<file path="src/rtl/appr_mul_accum.sv">
// Frame accumulator for signed 32-bit products from an approximate multiplier.
// Sums one frame of beats, counts them, flags signed overflow, and holds the result until taken.
module appr_mul_accum #(
    parameter int ACC_W = 40,
    parameter int CNT_W = 16
) (
    input  logic             clk,
    input  logic             rst_n,
    input  logic             in_valid,
    output logic             in_ready,
    input  logic [31:0]      in_prod,
    input  logic             in_last,
    input  logic             flush,
    output logic             out_valid,
    input  logic             out_ready,
    output logic [ACC_W-1:0] out_acc,
    output logic [CNT_W-1:0] out_cnt,
    output logic             out_ovf,
    output logic [1:0]       fsm_state
);

    // Handshake: a beat transfers when in_valid && in_ready && !flush at a rising edge;
    // a result transfers when out_valid && out_ready && !flush at a rising edge.
    typedef enum logic [1:0] {
        IDLE = 2'd0,
        ACC  = 2'd1,
        HOLD = 2'd2
    } state_t;

    state_t           state;
    state_t           state_next;
    logic [ACC_W-1:0] acc;
    logic [CNT_W-1:0] cnt;
    logic             ovf;

    logic             accept;
    logic [ACC_W-1:0] prod_ext;
    logic [ACC_W-1:0] sum;
    logic             sum_ovf;

    assign prod_ext = {{(ACC_W-32){in_prod[31]}}, in_prod};
    assign sum      = acc + prod_ext;
    // Overflow when both operands share a sign that the wrapped sum does not.
    assign sum_ovf  = (acc[ACC_W-1] == prod_ext[ACC_W-1]) && (sum[ACC_W-1] != acc[ACC_W-1]);
    assign accept   = in_valid && in_ready && !flush;

    always_comb begin
        state_next = state;
        in_ready   = 1'b0;
        out_valid  = 1'b0;
        case (state)
            IDLE: begin
                in_ready = 1'b1;
                if (accept) state_next = in_last ? HOLD : ACC;
            end
            ACC: begin
                in_ready = 1'b1;
                if (accept && in_last) state_next = HOLD;
            end
            HOLD: begin
                out_valid = 1'b1;
                if (out_ready) state_next = IDLE;
            end
            default: state_next = IDLE;
        endcase
        if (flush) state_next = IDLE;
    end

    always_ff @(posedge clk) begin
        if (!rst_n) begin
            state <= IDLE;
            acc   <= '0;
            cnt   <= '0;
            ovf   <= 1'b0;
        end else if (flush) begin
            state <= IDLE;
            acc   <= '0;
            cnt   <= '0;
            ovf   <= 1'b0;
        end else begin
            state <= state_next;
            if (accept) begin
                if (state == IDLE) begin
                    acc <= prod_ext;
                    cnt <= CNT_W'(1);
                    ovf <= 1'b0;
                end else begin
                    acc <= sum;
                    if (cnt != {CNT_W{1'b1}}) cnt <= cnt + CNT_W'(1);
                    if (sum_ovf) ovf <= 1'b1;
                end
            end
        end
    end

    assign out_acc   = acc;
    assign out_cnt   = cnt;
    assign out_ovf   = ovf;
    assign fsm_state = state;

endmodule

</file>
<file path="config.mk">
export PLATFORM = asap7
export DESIGN_NAME = appr_mul_accum
export DESIGN_NICKNAME = d
export VERILOG_FILES = /design/src/rtl/appr_mul_accum.sv
export SDC_FILE = /design/constraint.sdc
export NUM_CORES = 1
export LEC_CHECK = 0
export ABC_AREA = 1
export BUFFER_PORTS_ARGS = -buffer_cell BUFx3_ASAP7_75t_R
export CAP_MARGIN = 10
export CORE_MARGIN = 1
export CORE_UTILIZATION = 40
export CORNER = BC
export CTS_BUF_LIST = BUFx4_ASAP7_75t_R BUFx8_ASAP7_75t_R
export DETAILED_ROUTE_END_ITERATION = 16
export SLEW_MARGIN = 20
export SYNTH_ARGS = -nofsm -noshare
export SYNTH_HDL_FRONTEND = slang
export SYNTH_SLANG_ARGS = --single-unit
</file>
<file path="constraint.sdc">
# times in ps, capacitances in fF
create_clock -name clk -period 226 [get_ports clk]
set_input_delay 11.3 -clock clk [delete_from_list [all_inputs] [get_ports clk]]
set_output_delay 11.3 -clock clk [all_outputs]
set_load 2 [all_outputs]
</file>
# Word level (Yosys, flattened, before mapping)
# Cells that the tools add are included.
# totals
input_bits	38
ff_bits	59
elab_cells	40
# op_classes
muxes	12
n_reduce_logical	13
eq_ne	8
add_sub_neg	2
bitwise	1
# op_table
op	count
40-bit adder	1
40-bit two-way mux	1
16-bit two-way mux	2
16-bit by 1-bit adder with 16-bit output (second input constant)	1
16-bit != test (second input constant)	1
2-bit two-way mux	4
2-bit != test (second input constant)	3
2-bit one-hot mux with 3 select lines	1
1-bit logical AND	4
1-bit two-way mux	4
2-bit AND reduction	2
2-bit nonzero test	2
2-bit OR reduction	2
3-bit AND reduction	1
2-bit by 1-bit == test with 1-bit output (second input constant)	1
2-bit == test (second input constant)	1
2-bit logical NOT	1
1-bit == test	1
1-bit logical NOT	1
1-bit != test	1
1-bit NOT	1

# Logic depth before layout (Yosys ltp)
# Gate-level depths: netlist (run 1).
# depth
depth_word	8
ltp_mapped	16
depth_no_buf	16

# Worst setup path before layout (run 1)
# Ideal clock, no wire load.
# synth_path
path_type	register -> register
start	register acc[1] (netlist: out_acc[1])
end	register acc[16] (netlist: out_acc[16])
stages_incl_launch_ff	13
t_arrival_ps	237.4
path_buffers	0
required_time_ps	212.1
period_less_slack_ps	251.3
slack_ps	-25.3
cell_sequence	DFFHQNx1 INVx1 FAx1 INVx1 OAI21x1 AOI21x1 AOI21x1 OAI21x1 AOI21x1 OAI21x1 XNOR2x2 AO21x1 AOI21x1
# synth_between
elab_chain_cells	2
# synth_lines
item	line_no	rtl
start: declaration	32	logic [ACC_W-1:0] acc;
start signal: assignment	84	acc <= prod_ext;
start signal: assignment	88	acc <= sum;
40-bit adder	42	assign sum = acc + prod_ext;
40-bit two-way mux	83	if (state == IDLE) begin
# Every way passes these cells.
# A chain may end at the register's enable or synchronous reset.

# Worst setup path after layout (run 1)
# layout_path
start	register acc[1] (netlist: out_acc[1])
end	register acc[39] (netlist: out_acc[39])
# Same word-level chain as after synthesis.

==> qor.csv, run 1 <==
metric,value,unit
clk_transition_reported_paths,18,ps
dieArea,294,um2
cp.arrival,285,ps
synth_flop_cell,DFFHQNx1,
grt_max_degree,41,
post_drt_wl_per_cell,1.76,um
crit_buf_inv,1,
grt_pass1_vias,7499,
cp_slowest_cell,DFFHQNx1,
fp.dieH,17.1,um
synth_area_leaders,"DFFHQNx1, AOI21x1, AO21x1",
worst_slack,-20.3,ps
die_w,17.1,um
async_reset_ff_share,0,%
fp-row-count,55,
synth_seq_cells,59,
clockRootBuffer,BUFx4,
critPathMaxFanout,3,
place_ws,-20.3,ps
cpMostUsedCell,NAND2x1,
seqCellArea,17.2,um2
diodes,0,
clock_latency,48,ps
max-cap-violations,0,
hold_path_class,input port to flop,
p_leak,89.4,nW
worstPathRequired,265,ps
period_minus_slack,246,ps
peakVddDrop,4.07,mV
syn_nets,902,
setup_viol,29,
synthToLayoutAreaGrowth,31.9,%
placed_area,114,um2
nFillCells,1330,
drive_above_1_share,44.2,%
rsz0062_at_grt,yes,
skew,3.02,ps
cts_tree,done,
io_buffers,98,
violations,setup timing,
worstSetupEndpointType,flop,
ys_seq_area_share,18.8,%
antenna_left,0,
h-tree-depth,3,
dp_hpwl,1.73,mm
synthCells,863,
r2r_cells,13,
via_per_inst,6.31,
crit_family,simple AND/OR/NAND/NOR gates,
path_class,flop to flop,
grt-ovfl-total,0,
period_share,109,%
ys_warn_count,1,
syn_area,91.6,um2
slew_headroom,74.4,%
vias,7907,
synth.distinct_cells,35,
final_nets,1178,
place_congestion,0.544,
m3_length,1.05,mm
multi_input_area,65.5,um2
numCtsBuffers,9,
worstSetupPathDepth,13,
timing.fmax,4.06,GHz
start_util,41.0,%
grt_pass1_wl,3.53,mm
power_density,9460,mW/mm2
worst_pin_slew,81.9,ps
crit_chain,BUFx3 > XNOR2x2 > NAND2x1 > AOI21x1 > NAND2x1 > AOI21x1 > NAND2x1 > NOR2x1 > NOR2x1 > OAI21x1 > XOR2x2 > NAND2x1 > AOI21x1,
coreArea,224,um2
wl_m4,156,um
first_pass_iters,3,
first_iter_violations,85,
synth_top_area_share,18.8,%
drc,0,
ctsLongestPathBuffers,2,
grt_usage,9.12,%
yosys.area.top_type,DFFHQNx1,
stdcell_area,121,um2
report.final.slew_viol_count,0,
cts.sinks,59,
report.final.hold_viol_count,0,
cp_slowest_stage_delay,47,ps
whs_path_depth,4,
m2_length,938,um
cp-start-kind,flop,
status,"finished, violations left",
syn_area_per_cell,0.106,um2
highest_layer,M5,
ios,99,
wl,2.21,mm
==> metrics by stage <==
step / hold WS [ps] / instances / utilization, % / setup TNS [ps] / power [mW]
floorplan: 25.8 / 863 / - / -240 / 0.708
global placement: 36.1 / 1182 / 51.0 / -240 / 0.829
detailed placement: 36.9 / 1182 / 51.0 / -333 / 0.829
CTS: 0.0185 / 1246 / 53.6 / -308 / 1.15
global route: 0.125 / 1254 / 54.0 / -621 / 1.18
finish: 2.58 / 1254 / 54.0 / -306 / 1.14
==> worst register-to-register path, stage delays in order, from the launching register on <==
cell and delay, ps:
DFFHQNx1 47, BUFx3 17, XNOR2x2 24, NAND2x1 9, AOI21x1 13, NAND2x1 14, AOI21x1 12, NAND2x1 13
NOR2x1 10, NOR2x1 18, OAI21x1 16, XOR2x2 28, NAND2x1 7, AOI21x1 9
==> repair_timing <==
action	4_1_cts	5_1_grt
pin swaps	37	32
setup endpoints to repair	36	38
resized for setup	9	4
setup buffers	9	8
endpoints found under the hold margin	30	1
hold buffers	40	1
gates cloned	0	0
==> power breakdown <==
| part | total [mW] | switching, mW | internal [mW] |
|---|---|---|---|
| Sequential | 0.410 | 0.00703 | 0.403 |
| Combinational | 0.426 | 0.216 | 0.210 |
| Clock | 0.308 | 0.192 | 0.116 |
==> flip-flops by register name, summed over array words and instances, names as in the netlist <==
| register | flops |
|---|---|
| fsm_state | 2 |
| out_acc | 40 |
| out_cnt | 16 |
| out_ovf | 1 |
==> cells in the final DEF, fill, tap and decap left out, types with 12 or more instances in the layout <==
cell | netlist | final
AND2x2 | 62 | 62
AO21x1 | 116 | 116
AOI21x1 | 89 | 89
BUFx2 | 22 | 41
BUFx3 | 1 | 237
BUFx6f | 2 | 12
DFFHQNx1 | 59 | 58
INVx1 | 165 | 163
NAND2x1 | 60 | 52
NOR2x1 | 83 | 80
OA21x2 | 32 | 32
OAI21x1 | 52 | 52
XNOR2x2 | 22 | 22
XOR2x2 | 40 | 40
==> synth_stat cells (2+ instances only) <==
library cell,instances
AOI211x1,10
BUFx6f,2
INVx1,165
MAJx2,8
OAI21x1,52
DFFHQNx1,59
OA21x2,32
AO22x1,2
OA211x2,4
AND3x2,2
NAND2x1,60
XOR2x2,40
XNOR2x2,22
AND3x1,7
AND2x2,62
AO21x1,116
AOI21x1,89
INVx2,7
OA22x2,2
NOR2x1,83
BUFx2,22
AOI221x1,3
NOR3x1,2
==> final timing paths <==
check	startpoint	endpoint	slack, ps
worst max-delay path	out_acc[1]	out_acc[39]	-20
worst min-delay path	rst_n	out_acc[3]	3
worst max register to register	out_acc[1]	out_acc[39]	-20
worst min register to register	out_ovf	out_ovf	37
==> kinds of logic after synthesis <==
kind of cell / after synthesis / synth area share (%)
buf+inv: 200 / 10.8
xor+xnor: 62 / 10.9
compound gates: 312 / 36.6
simple gates: 221 / 21.7
fa+ha+maj: 9 / 1.37
flops: 59 / 18.8
==> layout make-up <==
| cell class | count | area share [%] |
|---|---|---|
| clock inverters | 7 | 0.531 |
| well taps | 110 | 2.65 |
| repair buffers | 290 | 21.1 |
| flip-flops and latches | 59 | 14.2 |
| multi-input cells | 604 | 54.2 |
| inverters | 175 | 6.55 |
| clock buffers | 9 | 0.760 |
==> metal layers <==
layer  global-route usage (%)  vias up
M1                          -     3305
M2                       21.3     4215
M3                       18.4      324
M4                       2.05       63
M5                       2.41        0
M6                          0        0
M7                          0        -
Power figures use the tool's default switching activity.
==> inputs of run 2 (changes only) <==
- CAP_MARGIN: 10 -> 0
- clock period: 226 -> 220 ps (I/O delays scaled with it)
==> run 2 against run 1 <==
Net effect:
- the run still ends with setup timing unresolved
- critical endpoint is now out_acc[27]
- total power increased by 5.0%
- flip-flop and latch count unchanged
- register-to-register slack got worse by 5 ps
- maximum frequency increased by 0.43%
- global-route usage increased by 0.18 points
- largest cell class unchanged
==> qor.csv, run 2 (synthesized netlist as in run 1, its figures left out) <==
metric,value,unit
p_clk_share,27.6,%
clock_latency,49,ps
post_drt_wl_per_cell,1.71,um
first_pass_iters,3,
largest_reg_flops,40,
most-common-layout-cells,"BUFx3, INVx1, AO21x1, AOI21x1, NOR2x1",
finalSetupTns,-515,ps
cts_tree,done,
p_leak,91.8,nW
grt_max_degree,41,
slew_headroom,77.9,%
p_seq_share,35.0,%
ios,99,
cts.sinks,59,
timing.fmax,4.08,GHz
io_buffers,98,
dp_hpwl,1.76,mm
worstPathRequired,256,ps
via_per_inst,6.25,
period_minus_slack,245,ps
first_iter_violations,80,
p_comb_share,37.3,%
critPathMaxFanout,3,
setup_viol,36,
power_density,9730,mW/mm2
p_int,778,uW
grt_pass1_wl,3.62,mm
placed_area,116,um2
clk_transition_reported_paths,18,ps
final_nets,1204,
power,1.20,mW
ctsLongestPathBuffers,2,
fp.dieH,17.1,um
path_class,flop to flop,
antenna_left,0,
worst_pin_slew,70.8,ps
clockRootBuffer,BUFx4,
worstSetupEndpointType,flop,
rsz0062_at_grt,yes,
synthToLayoutAreaGrowth,34.7,%
place_congestion,0.556,
max-cap-violations,0,
cp-start-kind,flop,
p_sw,423,uW
grt-ovfl-total,0,
diodes,0,
cp.arrival,281,ps
wl,2.19,mm
worst_slack,-25.2,ps
h-tree-depth,3,
report.final.hold_viol_count,0,
vias,7995,
status,"finished, violations left",
die_w,17.1,um
swShare,35.2,%
nFillCells,1333,
start_util,41.0,%
dieArea,294,um2
report.final.slew_viol_count,0,
stdcell_area,123,um2
numCtsBuffers,9,
violations,setup timing,
drc,0,
peakVddDrop,3.18,mV
fp-row-count,55,
grt_pass1_vias,7826,
coreArea,224,um2
final_common_cell,BUFx3,
skew,3.79,ps
drive_above_1_share,45.2,%
grt_usage,9.30,%
period_share,111,%
hold_path_class,input port to flop,
-- run 2: cell count changes in the layout (fill, tap and decap cells not counted), sizes merged --
| cell | delta |
|---|---|
| INV | -2 |
| CKINVDC | +1 |
| BUF | +27 |
-- run 2: power groups by stage --
stage          sequential [mW]  combinational [mW]  clock (mW)
4_1_cts                  0.421               0.450       0.336
3_5_place_dp             0.437               0.427           0
3_3_place_gp             0.436               0.427           0
5_1_grt                  0.421               0.469       0.351
6_report                 0.421               0.448       0.332
2_1_floorplan            0.439               0.288           0
-- run 2: timing repair --
item / CTS / global route
hold endpoints to repair: 30 / 0
hold buffers: 40 / 0
setup buffers: 15 / 6
pin swaps: 42 / 25
setup endpoints to repair: 43 / 46
resized for setup: 8 / 4
-- run 2: worst paths after layout --
| kind | start | end | slack, ps | cells after the start |
|---|---|---|---|---|
| setup reg to reg | out_acc[1] | out_acc[27] | -25 | 13 |
| setup / recovery | out_acc[1] | out_acc[27] | -25 | 13 |
| hold / removal | rst_n | out_acc[2] | 3 | 4 |
| hold reg to reg | out_ovf | out_ovf | 36 | 1 |
-- run 2: layout make-up --
cell class,count,area [um2],area share [%]
Multi-Input combinational cell,604,65.3,52.9
Timing Repair Buffer,316,27.8,22.5
Sequential cell,59,17.2,14.0
Inverter,175,7.93,6.43
Tap cell,110,3.21,2.60
Clock buffer,10,1.09,0.886
Clock inverter,6,0.787,0.638
-- run 2: per-stage QoR --
step                      hold WS, ps  cells  util [%]  setup slack [ps]
final                            2.72   1280      55.2             -25.2
after CTS                       0.227   1278      55.0             -25.0
after floorplan                  25.5    863         -             -23.4
after global routing           0.0491   1280      55.2             -34.5
after global placement           36.2   1208      52.0             -21.4
after detailed placement         36.4   1208      52.0             -24.8
-- run 2: layer usage --
metal | track usage (%) | vias to the layer above | wire [um]
M1 | - | 3357 | -
M2 | 22.1 | 4255 | 932
M3 | 18.8 | 321 | 1060
M4 | 2.07 | 62 | 151
M5 | 2.09 | 0 | 51
M6 | 0 | 0 | 0
M7 | 0 | - | 0
-- run 2: worst max-delay path, cell delays in order (launching register included) --
cell and delay (ps):
DFFHQNx1 46, BUFx3 17, XNOR2x2 25, NAND2x1 8
AOI21x1 11, NAND2x1 13, AOI21x1 12, BUFx3 17
OAI21x1 12, AOI21x1 13, NOR2x1 13, XOR2x2 26
OAI21x1 8, AOI21x1 9
==> inputs of run 3 (changes only) <==
- CAP_MARGIN: 0 -> 25
- CORE_ASPECT_RATIO: default -> 1.2
- CTS_BUF_LIST: BUFx4_ASAP7_75t_R BUFx8_ASAP7_75t_R -> BUFx16f_ASAP7_75t_R
==> run 3 against run 2 <==
Net effect:
- global-route usage rose by 0.39 points
- final cell count shrank 1.2%
- clock skew is 0.54 ps higher
- design area rose by 0.31%
- combinational power fell by 2%
- largest power group is now clock
- the run still ends with setup timing unresolved
==> qor.csv, run 3 (synthesized netlist as in run 1, its figures left out) <==
metric,value,unit
via_per_inst,6.26,
wl,2.28,mm
post_drt_wl_per_cell,1.80,um
antenna_left,0,
start_util,40.4,%
crit_buf_inv,2,
vias,7918,
dp_hpwl,1.80,mm
cp_slowest_cell,DFFHQNx1,
grt_pass1_vias,7674,
ctsLongestPathBuffers,2,
grt_usage,9.70,%
drc,0,
first_pass_iters,3,
period_share,110,%
dpl.cell_count,1222,
largest_reg_flops,40,
worstSetupEndpointType,flop,
grt-ovfl-total,0,
top_usage_layer,M2,
diodes,0,
max-cap-violations,0,
seqCellArea,17.2,um2
use_m2,21.7,%
cts_tree,done,
stdcell_area,124,um2
grt_use_m3,20.1,%
grt_max_degree,41,
crit_family,compound AO/OA/AOI/OAI gates,
numCtsBuffers,9,
skew,4.34,ps
setup_viol,31,
report.final.hold_viol_count,0,
rr_startpoint,out_acc[0],
rsz0062_at_grt,yes,
crit_chain,NOR2x1 > FAx1 > INVx1 > OAI21x1 > AOI21x1 > AOI21x1 > OAI21x1 > AOI21x1 > OAI21x1 > BUFx3 > AOI21x1 > OAI21x1 > OAI21x1 > AOI21x1,
report.final.slew_viol_count,0,
peakVddDrop,5.02,mV
cp_slowest_stage_delay,39,ps
m3_length,1.13,mm
cp-start-kind,flop,
post-route-util,54.6,%
stdcell_count,1265,
r2r_end,out_acc[26],
placed_area,117,um2
final_common_cell,BUFx3,
clk_transition_reported_paths,9,ps
worst_pin_slew,85.1,ps
fp-row-count,61,
r2r_cells,14,
worstPathRequired,244,ps
ios,99,
cts.sinks,59,
path_class,flop to flop,
p_leak,93.1,nW
startpoint,out_acc[0],
ff2ff_setup_slack,-23,ps
clockRootBuffer,BUFx16f,
die_w,15.8,um
fp.dieH,18.6,um
drive_above_1_share,44.2,%
final_nets,1177,
worstSetupPathDepth,14,
nFillCells,1340,
cp.arrival,267,ps
power,1.54,mW
status,"finished, violations left",
slew_headroom,73.4,%
multi_input_area,65.5,um2
place_congestion,0.557,
coreArea,227,um2
power_density,12400,mW/mm2
violations,setup timing,
io_buffers,98,
clock_latency,39,ps
h-tree-depth,3,
critPathMaxFanout,3,
synthToLayoutAreaGrowth,35.1,%
dieArea,294,um2
grt_pass1_wl,3.63,mm
most-common-layout-cells,"BUFx3, INVx1, AO21x1, AOI21x1, NOR2x1",
m2_length,878,um
worst_slack,-23.0,ps
timing.fmax,4.11,GHz
first_iter_violations,91,
period_minus_slack,243,ps
hold_path_class,input port to flop,
crit_end,out_acc[26],
wl_m4,198,um
grt.m4_usage,2.68,%
run 3: cell count changes in the layout (fill, tap and decap cells not counted), sizes merged:
cell     previous run  this run
INV               180       181
CKINVDC             1         0
BUF               326       299
run 3: layout make-up:
| type | instances | area share (%) |
|---|---|---|
| Timing Repair Buffer | 289 | 20.9 |
| Sequential cell | 59 | 13.9 |
| Inverter | 175 | 6.40 |
| Multi-Input combinational cell | 604 | 52.9 |
| Clock inverter | 6 | 0.448 |
| Clock buffer | 10 | 2.59 |
| Tap cell | 122 | 2.87 |
run 3: how the worst min path moves through the flow:
| stage | from | endpoint | slack [ps] | cells after the start |
|---|---|---|---|---|
| after floorplan | in_prod[0] | out_acc[0] | 25 | 2 |
| after global placement | out_cnt[14] | out_cnt[14] | 36 | 1 |
| after detailed placement | out_cnt[14] | out_cnt[14] | 36 | 1 |
| after CTS | in_prod[27] | out_acc[27] | 0.5 | 4 |
| after global routing | in_prod[29] | out_acc[29] | 0.4 | 4 |
| final | in_prod[29] | out_acc[29] | 2 | 4 |
run 3: power by group:
| group | switching [mW] | leakage (nW) | total (mW) | internal (mW) |
|---|---|---|---|---|
| Combinational | 0.222 | 79.7 | 0.441 | 0.218 |
| Clock | 0.244 | 3.69 | 0.674 | 0.429 |
| Sequential | 0.00717 | 9.75 | 0.426 | 0.419 |
| Total | 0.473 | 93.1 | 1.54 | 1.07 |
run 3: worst reg2reg max path, delay by kind of cell (launching register included):
family | cells | stage delay [ps]
buffers and inverters | 2 | 31
DFF | 1 | 39
AOI/OAI and AO/OA | 10 | 122
adders and majority gates | 1 | 18
and+or+nand+nor | 1 | 16
run 3: repair_timing:
item,CTS,global route
pin swaps,33,32
hold buffers,8,0
setup endpoints to repair,38,45
setup buffers,14,8
cloned,1,0
resized for setup,12,2
endpoints found under the hold margin,6,0
run 3: routing by layer:
layer,share of wire [%],up-vias
M1,-,3304
M2,39,4190
M3,50,352
M4,8.7,72
M5,2.9,0
M6,0,0
M7,0,-
run 3: through the flow:
| step | hold slack (ps) | setup slack [ps] | TNS (ps) |
|---|---|---|---|
| CTS | 0.512 | -27.3 | -458 |
| detailed placement | 36.2 | -24.3 | -476 |
| finish | 2.19 | -23.0 | -391 |
| floorplan | 25.5 | -23.4 | -450 |
| global placement | 36.1 | -21.0 | -430 |
| global route | 0.416 | -31.4 | -714 |
